File: config.mk
export PLATFORM = ihp-sg13g2
export DESIGN_NAME = dmem_arbiter
export DESIGN_NICKNAME = d
export VERILOG_FILES = /design/src/rtl/dmem_arbiter.sv
export SDC_FILE = /design/constraint.sdc
export NUM_CORES = 1
export LEC_CHECK = 0
export BUFFER_PORTS_ARGS = -buffer_cell sg13g2_buf_2
export CAP_MARGIN = 0
export CORE_UTILIZATION = 25
export CTS_CLUSTER_DIAMETER = 150
export DETAILED_ROUTE_END_ITERATION = 12
export SLEW_MARGIN = 20
export SYNTH_ARGS = -nofsm -noshare
export SYNTH_HDL_FRONTEND = slang
export SYNTH_SLANG_ARGS = --single-unit
export TNS_END_PERCENT = 5
File: constraint.sdc
create_clock -name clk -period 1.17 [get_ports clk]
set_input_delay 0.1755 -clock clk [delete_from_list [all_inputs] [get_ports clk]]
set_output_delay 0.1755 -clock clk [all_outputs]
set_load 0.05 [all_outputs]
File: src/rtl/dmem_arbiter.sv
// Two-requester round-robin arbiter/sequencer for a single-ported data memory.
// Each access takes IDLE -> BUSY (memory cycle, grant) -> DONE (read response).
module dmem_arbiter #(
  parameter int ADDR_W = 6,
  parameter int DATA_W = 32
) (
  input  logic              clk,
  input  logic              rst_n,
  input  logic              r0_req,
  input  logic              r0_we,
  input  logic [ADDR_W-1:0] r0_addr,
  input  logic [DATA_W-1:0] r0_wdata,
  output logic              r0_gnt,
  output logic              r0_rvalid,
  output logic [DATA_W-1:0] r0_rdata,
  input  logic              r1_req,
  input  logic              r1_we,
  input  logic [ADDR_W-1:0] r1_addr,
  input  logic [DATA_W-1:0] r1_wdata,
  output logic              r1_gnt,
  output logic              r1_rvalid,
  output logic [DATA_W-1:0] r1_rdata,
  output logic              mem_write,
  output logic [ADDR_W-1:0] mem_address,
  output logic [DATA_W-1:0] mem_write_data,
  input  logic [DATA_W-1:0] mem_read_data,
  output logic              busy
);

  typedef enum logic [1:0] {IDLE, BUSY, DONE} state_t;

  state_t              state_reg;
  logic                ptr_reg;
  logic                owner_reg;
  logic                we_reg;
  logic [ADDR_W-1:0]   addr_reg;
  logic [DATA_W-1:0]   wdata_reg;
  logic [1:0]          gnt_reg;
  logic [1:0]          rvalid_reg;
  logic                mem_write_reg;

  logic [1:0]          req_vec;
  logic [1:0]          we_vec;
  logic [ADDR_W-1:0]   addr_vec  [2];
  logic [DATA_W-1:0]   wdata_vec [2];
  logic                winner;

  assign req_vec      = {r1_req, r0_req};
  assign we_vec       = {r1_we, r0_we};
  assign addr_vec[0]  = r0_addr;
  assign addr_vec[1]  = r1_addr;
  assign wdata_vec[0] = r0_wdata;
  assign wdata_vec[1] = r1_wdata;

  // Contested requests go to the pointer; otherwise the lone requester wins.
  always_comb begin
    winner = req_vec[1];
    if (req_vec == 2'b11) begin
      winner = ptr_reg;
    end
  end

  always_ff @(posedge clk or negedge rst_n) begin
    if (!rst_n) begin
      state_reg     <= IDLE;
      ptr_reg       <= 1'b0;
      owner_reg     <= 1'b0;
      we_reg        <= 1'b0;
      addr_reg      <= '0;
      wdata_reg     <= '0;
      gnt_reg       <= 2'b00;
      rvalid_reg    <= 2'b00;
      mem_write_reg <= 1'b0;
    end else begin
      case (state_reg)
        IDLE: begin
          rvalid_reg <= 2'b00;
          if (|req_vec) begin
            owner_reg     <= winner;
            we_reg        <= we_vec[winner];
            addr_reg      <= addr_vec[winner];
            wdata_reg     <= wdata_vec[winner];
            ptr_reg       <= ~winner;
            gnt_reg       <= {winner, ~winner};
            mem_write_reg <= we_vec[winner];
            state_reg     <= BUSY;
          end
        end
        BUSY: begin
          gnt_reg       <= 2'b00;
          mem_write_reg <= 1'b0;
          rvalid_reg    <= we_reg ? 2'b00 : {owner_reg, ~owner_reg};
          state_reg     <= DONE;
        end
        DONE: begin
          rvalid_reg <= 2'b00;
          state_reg  <= IDLE;
        end
        default: begin
          gnt_reg       <= 2'b00;
          rvalid_reg    <= 2'b00;
          mem_write_reg <= 1'b0;
          state_reg     <= IDLE;
        end
      endcase
    end
  end

  // Per-requester read-data holding registers; only the owner's own read updates it.
  for (genvar gi = 0; gi < 2; gi++) begin : g_rd
    logic [DATA_W-1:0] rdata_reg;
    always_ff @(posedge clk or negedge rst_n) begin
      if (!rst_n) begin
        rdata_reg <= '0;
      end else if (state_reg == BUSY && !we_reg && owner_reg == 1'(gi)) begin
        rdata_reg <= mem_read_data;
      end
    end
  end

  assign r0_gnt         = gnt_reg[0];
  assign r1_gnt         = gnt_reg[1];
  assign r0_rvalid      = rvalid_reg[0];
  assign r1_rvalid      = rvalid_reg[1];
  assign r0_rdata       = g_rd[0].rdata_reg;
  assign r1_rdata       = g_rd[1].rdata_reg;
  assign mem_write      = mem_write_reg;
  assign mem_address    = addr_reg;
  assign mem_write_data = wdata_reg;
  assign busy           = (state_reg != IDLE);

endmodule

Word-level counts from Yosys, hierarchy flattened
Cells that the tools add are included.
- bits of input ports: 114
- logic and storage cells: 47
- register bits after elaboration: 112
- bitwise gates (word level): 4
- mux-type cells: 17
- reduce and logical (&&, ||, !) cells: 9
- order comparisons: 2
- equality and inequality tests: 4
- operator list (kind ; number):
    two-way mux 32 bit ; 3
    two-way mux 6 bit ; 3
    two-way mux 2 bit ; 4
    one-hot mux 2 bit (2 select lines) ; 2
    == test 2 bit (second input constant) ; 2
    two-way mux 1 bit ; 4
    AND reduction 2 bit ; 2
    logical AND 1 bit ; 3
    inverter 1 bit ; 3
    == test 2 x 1 -> 1 bit (second input constant) ; 1
    greater-or-equal comparator 2 bit (second input constant) ; 1
    logical NOT 2 bit ; 1
    less-than comparator 1 x 2 -> 1 bit (second input constant) ; 1
    != test 2 bit (second input constant) ; 1
    inverter 1 -> 2 bit ; 1
    one-hot mux 1 bit (2 select lines) ; 1
    nonzero test 2 bit ; 1
    OR reduction 2 bit ; 1
    logical NOT 1 bit ; 1

Longest topological paths before layout
Gate-level depths: netlist of run 1.
- word-level depth: 6
- gate-level depth with buffers: 7
- depth with buffers taken out: 5

Worst setup path before layout of run 1
Ideal clock, no wire load.
- path kind: reg2reg
- from: register state_reg[0]
- to: register wdata_reg[27] (netlist: mem_write_data[27])
- cell stages (with the launch flop): 8
- arrival: 0.967 ns
- data required time: 1.040 ns
- library setup time: 0.130 ns
- path slack: 0.073 ns
- clock period less this slack: 1.097 ns
- path through: dfrbpq_1 -> nor2_1 -> inv_1 -> nor3_2 -> buf_2 -> buf_2 -> a22oi_1 -> o21ai_1
- cells in the longest elaborated chain, start to end: 2
- ends and longest elaborated chain (element ; line ; text):
    start: declaration ; 32 ; state_t state_reg;
    start signal: assignment ; 65 ; state_reg <= IDLE;
    start signal: assignment ; 86 ; state_reg <= BUSY;
    start signal: assignment ; 93 ; state_reg <= DONE;
    logical NOT 2 bit ; 75 ; case (state_reg)
    AND reduction 2 bit (no line) ; -- ;
    end signal: assignment ; 82 ; wdata_reg <= wdata_vec[winner];
    end: declaration ; 37 ; logic [DATA_W-1:0] wdata_reg;
No other way between the ends.
A chain may end at the register's enable or synchronous reset.

Final worst setup path of run 1
- from: register state_reg[0]
- to: register g_rd[1].rdata_reg[8] (netlist: r1_rdata[8])
- cells in the longest elaborated chain, start to end: 3
- ends and longest elaborated chain (element ; line ; text):
    == test 2 x 1 -> 1 bit ; 115 ; end else if (state_reg == BUSY && !we_reg && owner_reg == 1'(gi)) begin
    logical AND 1 bit (2 in series) ; 115 ;
    end signal: assignment ; 116 ; rdata_reg <= mem_read_data;
    end: declaration ; 111 ; logic [DATA_W-1:0] rdata_reg;
No other way between the ends.

==> summary.txt, run 1 <==
=====================================================================================
CTS H-tree depth .......................................................            4
Remaining max-slew budget at the tightest pin ..........................        92.3%
Routed Antenna Nets ....................................................            0
Total of cells resized after clock tree synthesis ......................            0
Final worst setup slack ................................................       128 ps
Number of register bits inferred by synthesis ..........................          112
Share of the core filled with cells in the final layout ................        35.5%
Cell seen most often among critical-path stages ........................        buf_2
Placed cell areas ......................................................   10600 um^2
Total count of max-transition violations in the final report ...........            0
Starting DRT DRC Count .................................................          101
Hold Slack .............................................................      63.7 ps
Wl on Metal2 ...........................................................      9.10 mm
Reported leakage power .................................................      1380 nW
Max-Cap Viols ..........................................................            0
Net count of the finished layout .......................................          732
Vias in the first global route .........................................         4001
Dpl cells ..............................................................          599
Shortest clock period the worst path allows after layout ...............      1040 ps
Cell type of the slowest stage on the worst timing path ................     dfrbpq_1
Number of buffers created by CTS .......................................           17
Input/output buffers ...................................................          221
Top layer in use .......................................................       Metal4
Net count of the mapped netlist ........................................          450
Most frequent standard cell in the layout excluding fill and tap cells .        buf_2
Count of placed standard cells in the final layout, fillers left out ...          616
Aggregate routed wire length ...........................................      19.9 mm
Worst IR Drop VDD ......................................................      14.9 mV
Post-detailed-placement half-perimeter wirelength ......................      16.2 mm
Floorplan Core Area ....................................................   31900 um^2
Setup crit start kind ..................................................    flip-flop
Floorplan die height ...................................................       215 um
Worst Path Class, Setup ................................................   reg -> reg
TritonCTS Sinks ........................................................          112
Delay of the slowest cell on the worst path ............................       220 ps
WP data required .......................................................      1360 ps
Total number of tap cells ..............................................            0
Pin count of the biggest net entering global routing ...................           17
Maximum frequency from static timing analysis ..........................    0.960 GHz
Biggest fanout along the worst timing path .............................            6
Worst-skew pair later-pin latency ......................................       310 ps
WL/cell ................................................................      32.3 um
Overall track demand over capacity in global routing ...................        5.66%
Synth-to-Final Area Change .............................................        39.4%
Sequential-to-total area share from yosys stat .........................        67.6%
Most frequent cells in the layout ...................................... buf_2, dfrbpq_1, mux2_1, inv_1, o21ai_1
Mean instance size in the synthesized netlist ..........................    24.2 um^2
Number of antenna violations at the first check in global routing ......            0
Cells traversed along the worst timing path ............................ inv_4 > nor2_1 > nand3b_1 > buf_2 > buf_2 > mux2_1
Via count of the routed design .........................................         3435
Endpoints failing hold .................................................            0
Metal3 routed WL .......................................................      10.7 mm
Outcome ................................................................ finished with violations
Total overflow reported by the global router ...........................            0
Top-level port count ...................................................          222
Total inserted antenna cells ...........................................            0
Vias per inst ..........................................................         5.58
Final instance area ....................................................   11300 um^2
Routed wl Metal4 .......................................................        91 um
Global-route wire length before repair .................................      28.9 mm
Warnings, synthesis ....................................................            1
Pins over their fanout limit ...........................................            1
Worst min-delay path startpoint ........................................   r1_addr[3]
Setup clock skew after layout ..........................................      15.5 ps
Placement Rows .........................................................           47
CTS tree ...............................................................         done
Setup repair after global routing missed its margin ....................          yes
Final number of setup-violating endpoints ..............................            0
Worst r2r src .......................................................... state_reg[0]
Worst Max-Slew Pin Slew ................................................       192 ps
Data arrival time of the critical path .................................      1230 ps
Share of the clock period used by the worst path .......................        89.1%
Violations in the final reports ........................................ max-fanout violations
Die width ..............................................................       215 um
Cell chosen for the clock root .........................................        buf_8
DP Worst Slack .........................................................      62.0 ps
Starting Density .......................................................        25.5%
Fraction of layout instances using a drive strength above 1 ............        45.0%
Critical Path Source ................................................... state_reg[0]
Unique masters post-synth ..............................................           23
Die outline area .......................................................   46300 um^2
Count of unresolved DRC violations after routing .......................            0
Clock slew seen by the registers of the worst setup and hold paths .....        30 ps
First-pass iteration count of the detailed router ......................            4
HP Class ...............................................................    in -> reg
Mapped cell area .......................................................    8120 um^2
Routability cong. ......................................................        0.597
Gate count of the mapped netlist .......................................          336
Total of hold buffers inserted after clock tree synthesis ..............            0
Setup Buffers After CTS ................................................            0
Pwr per Cell Area ...................................................... 1650 nW/um^2
Kind of end point of the critical path .................................    flip-flop
Clock Path Buffers .....................................................            2
=====================================================================================
==> critical path: cells and delay by family, from the launching register on <==
kind	cells	cell delay, ps
AND/OR/NAND/NOR	2	220
multiplexers	1	150
buffers and inverters	3	330
flip-flops	1	220
==> synth_stat cells (all sizes together) <==
| master | count | area [um^2] |
|---|---|---|
| nor3 | 2 | 25.4 |
| dfrbpq | 112 | 5490 |
| nand2b | 1 | 9.07 |
| or2 | 1 | 9.07 |
| nor4 | 1 | 21.8 |
| a21o | 4 | 50.8 |
| buf | 19 | 212 |
| o21ai | 38 | 345 |
| mux2 | 68 | 1230 |
| a22oi | 36 | 391 |
| inv | 43 | 241 |
| and3 | 1 | 12.7 |
| nand2 | 4 | 29.0 |
| nor2b | 1 | 9.07 |
| nor2 | 2 | 14.5 |
| nand3b | 1 | 12.7 |
| a21oi | 2 | 18.1 |
==> metal layers <==
metal | global-route usage (%) | vias to the layer above
Metal3 | 11.0 | 24
Metal5 | 0 | -
Metal1 | - | 1818
Metal2 | 11.6 | 1593
Metal4 | 0 | 0
==> where the power goes <==
part	switching [W]	internal [W]
clock	0.00106	0.00205
sequential	0.000626	0.00781
combinational	0.00462	0.00252
total	0.00632	0.0124
==> path summary, 6_finish.rpt <==
kind,to,slack [ps],depth (start not counted)
setup / recovery,r1_rdata[8],130,6
hold / removal,mem_address[3],60,3
setup reg to reg,r1_rdata[8],130,6
hold reg to reg,mem_write,290,2
max in group asynchronous,r1_rdata[31],670,3
min in group asynchronous,owner_reg,140,1
==> cell type report <==
type | count | area (um^2)
Inverter | 43 | 241
Timing Repair Buffer | 282 | 2660
Clock buffer | 17 | 749
Multi-Input combinational cell | 162 | 2190
Fill cell | 1981 | 20600
Sequential cell | 112 | 5490
==> through the flow <==
stage | setup TNS (ps) | power, W
finish | 0 | 0.0187
global route | -109 | 0.0195
CTS | 0 | 0.0189
detailed placement | 0 | 0.0157
global placement | 0 | 0.0156
floorplan | 0 | 0.0133
==> cell families after synthesis <==
kind of cell           after synthesis  share of synthesized area [%]
DFF                                112                           67.6
AOI/OAI and AO/OA                   80                           9.90
muxes                               68                           15.2
buffers and inverters               62                           5.59
and+or+nand+nor                     14                           1.76
Note: power is estimated with default switching activity, not from simulation.
==> inputs of run 2 (changes only) <==
- ABC_AREA: unset -> 1
- CAP_MARGIN: 0 -> unset
==> run 2 against run 1 <==
  * The run still ends with max-fanout violations unresolved
  * Flip-flop and latch count unchanged
  * Largest cell class unchanged
  * Critical path type unchanged
  * Sequential power decreased by 0.5%
  * Utilization decreased by 0.81 points
  * Largest power group unchanged
  * Sequential share of layout area decreased by 3.0 points
  * Worst setup slack got worse by 2.3 ps
  * Fmax decreased by 0.22%
  * Hold slack improved by 5.4 ps
  * First-iteration DRC count increased by 75%
==> summary.txt, run 2 <==
=====================================================================================
Outcome ................................................................ finished with violations
Violations in the final reports ........................................ max-fanout violations
Warnings, synthesis ....................................................            1
Length in cells of the worst reg-to-reg path ...........................            7
Number of antenna violations at the first check in global routing ......            0
Most frequent cells in the layout ...................................... buf_2, dfrbpq_1, nand2_1, nand3_1, o21ai_1
WP data required .......................................................      1340 ps
Unique masters post-synth ..............................................           18
Metal4 layer usage reported by global route ............................           0%
Pins over their fanout limit ...........................................            1
Post-detailed-placement half-perimeter wirelength ......................      19.1 mm
Final number of setup-violating endpoints ..............................            0
Number of register bits inferred by synthesis ..........................          112
Remaining max-slew budget at the tightest pin ..........................        90.5%
Number of buffers created by CTS .......................................           17
Net Sw Frac ............................................................        36.1%
Setup crit start kind ..................................................    flip-flop
Mean instance size in the synthesized netlist ..........................    17.8 um^2
Floorplan Core Area ....................................................   34800 um^2
Cell seen most often among critical-path stages ........................      nand3_1
Worst r2r src .......................................................... state_reg[1]
Die width ..............................................................       223 um
Metal3 demand-to-capacity share in global routing ......................        9.45%
Starting DRT DRC Count .................................................          177
Total overflow reported by the global router ...........................            0
CTS H-tree depth .......................................................            4
Cell type of the slowest stage on the worst timing path ................     dfrbpq_1
First-pass iteration count of the detailed router ......................            4
Data arrival time of the critical path .................................      1220 ps
Most frequent standard cell in the layout excluding fill and tap cells .        buf_2
Total inserted antenna cells ...........................................            0
Sink of the worst hold path ............................................ mem_write_data[25]
Total of hold buffers inserted after clock tree synthesis ..............            0
Pin count of the biggest net entering global routing ...................           17
Max-Cap Viols ..........................................................            0
Vias in the first global route .........................................         4713
Global-route wire length before repair .................................      34.6 mm
Area share of the largest cell type after synthesis ....................        61.9%
Fraction of layout instances using a drive strength above 1 ............        37.5%
Worst Path Class, Setup ................................................   reg -> reg
Sequential-to-total area share from yosys stat .........................        61.9%
Worst-skew pair later-pin latency ......................................       300 ps
Shortest clock period the worst path allows after layout ...............      1040 ps
Pint ...................................................................     0.0120 W
Kind of end point of the critical path .................................    flip-flop
GR Layer Usage Metal2 ..................................................        15.9%
Setup Buffers After CTS ................................................            0
Buffering stage count on the worst path with inverters included ........            3
Top-level port count ...................................................          222
Mapped cell area .......................................................    8870 um^2
HP Class ...............................................................    in -> reg
Synth-to-Final Area Change .............................................        36.0%
TritonCTS Sinks ........................................................          112
Die outline area .......................................................   49900 um^2
Maximum frequency from static timing analysis ..........................    0.957 GHz
Routability cong. ......................................................        0.551
Share of the clock period used by the worst path .......................        89.3%
Net count of the mapped netlist ........................................          613
Total number of tap cells ..............................................            0
Register-to-Register Setup Slack .......................................       130 ps
Busiest layer in global routing ........................................       Metal2
Routed Antenna Nets ....................................................            0
Delay of the slowest cell on the worst path ............................       210 ps
Share of total power in the clock network ..............................        16.7%
Sw power ...............................................................    0.00677 W
Cell type group with the largest total delay on the critical path ...... buffers and inverters
Endpoints failing hold .................................................            0
Most used standard cells in the synthesized netlist .................... dfrbpq_1, nand2_1, nand3_1
Worst min-delay path startpoint ........................................ r0_wdata[25]
Most used DFF post-synth ...............................................     dfrbpq_1
Vias per inst ..........................................................         5.63
Placement Rows .........................................................           49
Main area contributors after synthesis ................................. dfrbpq_1, nand2_1, nand3_1
Gate count of the mapped netlist .......................................          499
Cell chosen for the clock root .........................................        buf_8
Pwr per Cell Area ...................................................... 1550 nW/um^2
Starting Density .......................................................        25.5%
Worst reg2reg path endpoint ............................................ mem_write_data[28]
Aggregate routed wire length ...........................................      23.3 mm
Aggregate negative setup slack .........................................         0 ps
Input/output buffers ...................................................          221
Largest area contributor in the netlist ................................     dfrbpq_1
Total Power ............................................................     0.0187 W
Total count of max-transition violations in the final report ...........            0
Clock slew seen by the registers of the worst setup and hold paths .....        30 ps
Worst IR Drop VDD ......................................................      19.2 mV
Biggest fanout along the worst timing path .............................            8
Setup repair after global routing missed its margin ....................           no
Net count of the finished layout .......................................          902
WL/cell ................................................................      29.6 um
CTS tree ...............................................................         done
Setup clock skew after layout ..........................................      3.27 ps
Floorplan die height ...................................................       223 um
Reported leakage power .................................................      1490 nW
Clock Path Buffers .....................................................            2
Worst Max-Slew Pin Slew ................................................       238 ps
Count of unresolved DRC violations after routing .......................            0
Min-Delay Path Depth ...................................................            3
Final instance area ....................................................   12100 um^2
Power share of the combinational group .................................        38.5%
Relative contribution of sequential cells to total power ...............        44.8%
Cells traversed along the worst timing path ............................ inv_2 > nand2_2 > nor2_2 > buf_2 > buf_1 > nand3_1 > nand3_1
Placed cell areas ......................................................   11300 um^2
Overall track demand over capacity in global routing ...................        6.16%
Via count of the routed design .........................................         4426
Most frequently used cell type in the post-synthesis netlist ...........     dfrbpq_1
=====================================================================================
run 2: changes by cell type after synthesis, moves of 3 or more:
cell and delta:
buf_1 +10, o21ai_1 +31, a21o_1 -4, a22oi_1 -36, nor2_2 +3, mux2_1 -68, buf_4 +7, nand4_1 +38
nand3_1 +80, buf_2 +3, nand2_2 +11, nand2_1 +97
run 2: metrics by stage:
| stage | hold slack, ps | std cells | util, % | worst slack [ps] |
|---|---|---|---|---|
| after CTS | 48.4 | 786 | 34.7 | 53.8 |
| after floorplan | 273 | 499 | - | 179 |
| after global routing | 45.0 | 786 | 34.7 | 30.9 |
| after global placement | 277 | 769 | 32.5 | 99.1 |
| after detailed placement | 281 | 769 | 32.5 | 40.5 |
| final | 69.1 | 786 | 34.7 | 126 |
run 2: worst max-delay path by stage:
stage	startpoint	endpoint	depth (start not counted)
finish	state_reg[1]	mem_write_data[28]	7
CTS	state_reg[1]	mem_address[5]	7
detailed placement	r1_req	mem_address[5]	7
global route	state_reg[1]	mem_write_data[28]	7
global placement	r1_req	mem_write_data[9]	7
floorplan	state_reg[1]	mem_address[0]	9
run 2: kinds of logic after synthesis:
| kind of cell | after synthesis | share of synthesized area, % |
|---|---|---|
| AND/OR/NAND/NOR | 236 | 23.2 |
| flip-flops | 112 | 61.9 |
| buffers and inverters | 82 | 7.90 |
| AO/OA/AOI/OAI | 69 | 7.06 |
run 2: tightest hold or removal path: stages:
cell and delay (ps):
buf_2 60, nand3_1 40, nand3_1 50
run 2: routing by layer:
metal / wire [um] / vias up / share of wire, %
Metal1: - / 2341 / -
Metal2: 12900 / 2021 / 56
Metal3: 10000 / 64 / 43
Metal4: 328 / 0 / 1.4
Metal5: 0 / - / 0
run 2: final cells by class:
type | instances | area (um^2)
Fill cell | 2275 | 22700
Sequential cell | 112 | 5490
Timing Repair Buffer | 310 | 2900
Multi-Input combinational cell | 305 | 2690
Clock buffer | 17 | 749
Inverter | 42 | 241
run 2: timing repair:
action	CTS	global route
endpoints found under the hold margin	0	0
gates resized for setup	0	2
endpoints found under the setup margin	0	7
run 2: power groups by stage:
stage                     clock (W)  combinational [W]  sequential [W]
after global placement            0            0.00721         0.00845
after CTS                   0.00321            0.00730         0.00842
after detailed placement          0            0.00730         0.00845
final                       0.00313            0.00722         0.00839
after floorplan                   0            0.00204          0.0112
after global routing        0.00335            0.00776         0.00856
==> inputs of run 3 (changes only) <==
- RECOVER_POWER: unset -> 50
==> run 3 against run 2 <==
  * The flow still finishes with violations (max-fanout violations)
  * Non-clock buffer count stayed put
  * Fmax shrank 0.69%
  * Global-route usage unchanged
  * Final cell count stayed put
  * Sequential share of layout area is 0.80 points higher
  * Total power is 1.2% lower
  * Worst setup slack got worse by 7.2 ps
  * Clock-buffer cell count unchanged
  * Final area is 1.7% lower
  * Register-to-register slack barely moved
  * Critical path type unchanged
==> summary.txt, run 3 (synthesis results as in run 2) <==
=====================================================================================
Worst r2r src .......................................................... state_reg[1]
Most frequent cells in the layout ...................................... buf_2, buf_1, dfrbpq_1, nand2_1, nand3_1
Worst Path Class, Setup ................................................   reg -> reg
Shortest clock period the worst path allows after layout ...............      1050 ps
Remaining max-slew budget at the tightest pin ..........................        89.6%
Number of buffers created by CTS .......................................           17
TritonCTS Sinks ........................................................          112
Worst-skew pair later-pin latency ......................................       300 ps
Vias in the first global route .........................................         4713
Overall track demand over capacity in global routing ...................        6.16%
Pins over their fanout limit ...........................................            1
WL/cell ................................................................      29.5 um
Cell chosen for the clock root .........................................        buf_8
Total of hold buffers inserted after clock tree synthesis ..............            0
Count of unresolved DRC violations after routing .......................            0
Global-route wire length before repair .................................      34.6 mm
Routability cong. ......................................................        0.551
Number of antenna violations at the first check in global routing ......            0
Count of placed standard cells in the final layout, fillers left out ...          786
HP Class ...............................................................    in -> reg
Fraction of layout instances using a drive strength above 1 ............        29.1%
CTS H-tree depth .......................................................            4
Clock slew seen by the registers of the worst setup and hold paths .....        30 ps
Reported leakage power .................................................      1490 nW
Starting DRT DRC Count .................................................          200
Pwr per Cell Area ...................................................... 1560 nW/um^2
Share of the clock period used by the worst path .......................        89.9%
Vias per inst ..........................................................         5.58
Total number of tap cells ..............................................            0
WP data required .......................................................      1340 ps
Length in cells of the worst reg-to-reg path ...........................            7
Setup repair after global routing missed its margin ....................           no
Aggregate negative setup slack .........................................         0 ps
Total overflow reported by the global router ...........................            0
Hold Slack .............................................................      68.8 ps
Worst Max-Slew Pin Slew ................................................       260 ps
Setup clock skew after layout ..........................................      3.09 ps
Starting Density .......................................................        25.5%
First-pass iteration count of the detailed router ......................            4
Aggregate routed wire length ...........................................      23.2 mm
Total inserted antenna cells ...........................................            0
Total Power ............................................................     0.0185 W
Most frequent standard cell in the layout excluding fill and tap cells .        buf_2
Biggest fanout along the worst timing path .............................            8
Routed Antenna Nets ....................................................            0
Via count of the routed design .........................................         4386
Die outline area .......................................................   49900 um^2
Dpl cells ..............................................................          769
Pin count of the biggest net entering global routing ...................           17
Input/output buffers ...................................................          221
Kind of end point of the critical path .................................    flip-flop
Worst reg2reg path endpoint ............................................ mem_write_data[28]
Max-Cap Viols ..........................................................            0
Top-level port count ...................................................          222
Clock Path Buffers .....................................................            2
Worst min-delay path startpoint ........................................ mem_read_data[0]
Area of the multi-input gates ..........................................    2690 um^2
Maximum frequency from static timing analysis ..........................    0.951 GHz
Total count of max-transition violations in the final report ...........            0
Min-Delay Path Depth ...................................................            3
Post-detailed-placement half-perimeter wirelength ......................      19.1 mm
Endpoints failing hold .................................................            0
Placement Rows .........................................................           49
CTS tree ...............................................................         done
Floorplan Core Area ....................................................   34800 um^2
Final number of setup-violating endpoints ..............................            0
Area used by sequential logic in the layout ............................    5490 um^2
Data arrival time of the critical path .................................      1230 ps
Register-to-Register Setup Slack .......................................       120 ps
Worst IR Drop VDD ......................................................      14.7 mV
Violations in the final reports ........................................ max-fanout violations
Die width ..............................................................       223 um
Floorplan die height ...................................................       223 um
Synth-to-Final Area Change .............................................        33.6%
Share of the core filled with cells in the final layout ................        34.1%
Net count of the finished layout .......................................          902
Sink of the worst hold path ............................................  r1_rdata[0]
Setup crit start kind ..................................................    flip-flop
Number of inserted filler cells in the final layout ....................         2306
Outcome ................................................................ finished with violations
=====================================================================================
[run 3: cell types whose count changed in the layout (fill, tap and decap cells not counted)]
cell	previous run	this run
buf_1	51	117
buf_4	9	6
buf_8	10	5
buf_2	241	183
[run 3: area by class of cell]
| type | count | share of cell area (%) |
|---|---|---|
| clock buffer | 17 | 6.32 |
| inverter | 42 | 2.04 |
| multi-input combinational | 305 | 22.7 |
| sequential | 112 | 46.3 |
| timing repair buffer | 310 | 22.7 |
[run 3: how the worst max path moves through the flow]
stage                       from                  to  slack (ps)
floorplan           state_reg[1]      mem_address[0]         180
finish              state_reg[1]  mem_write_data[28]         120
CTS                 state_reg[1]      mem_address[5]          50
detailed placement        r1_req      mem_address[5]          40
global route        state_reg[1]  mem_write_data[28]          30
global placement          r1_req   mem_write_data[9]         100
[run 3: worst max-delay path, cell delays in order, from the launching register on]
cell and delay (ps):
dfrbpq_1 220, inv_2 50, nand2_2 60, nor2_2 100
buf_2 150, buf_1 190, nand3_1 120, nand3_1 50
[run 3: metrics by stage]
| stage | worst slack (ps) | cell area (um^2) |
|---|---|---|
| floorplan | 179 | 8870 |
| global placement | 99.1 | 11300 |
| detailed placement | 40.5 | 11300 |
| CTS | 53.8 | 12100 |
| global route | 30.9 | 11900 |
| finish | 118 | 11900 |
[run 3: power breakdown]
group / total [W] / internal, W / switching, W
registers: 0.00838 / 0.00778 / 0.000597
clock network: 0.00313 / 0.00205 / 0.00108
logic: 0.00700 / 0.00193 / 0.00508
[run 3: what timing repair did]
item | CTS | global route
setup buffers | 0 | 0
resized for setup | 0 | 2
endpoints found under the setup margin | 0 | 7
endpoints found under the hold margin | 0 | 0
[run 3: metal layers]
metal / vias up / routed length, um / track usage, %
Metal1: 2345 / - / -
Metal2: 2000 / 12800 / 15.9
Metal3: 41 / 10000 / 9.45
Metal4: 0 / 352 / 0
Metal5: - / 0 / 0
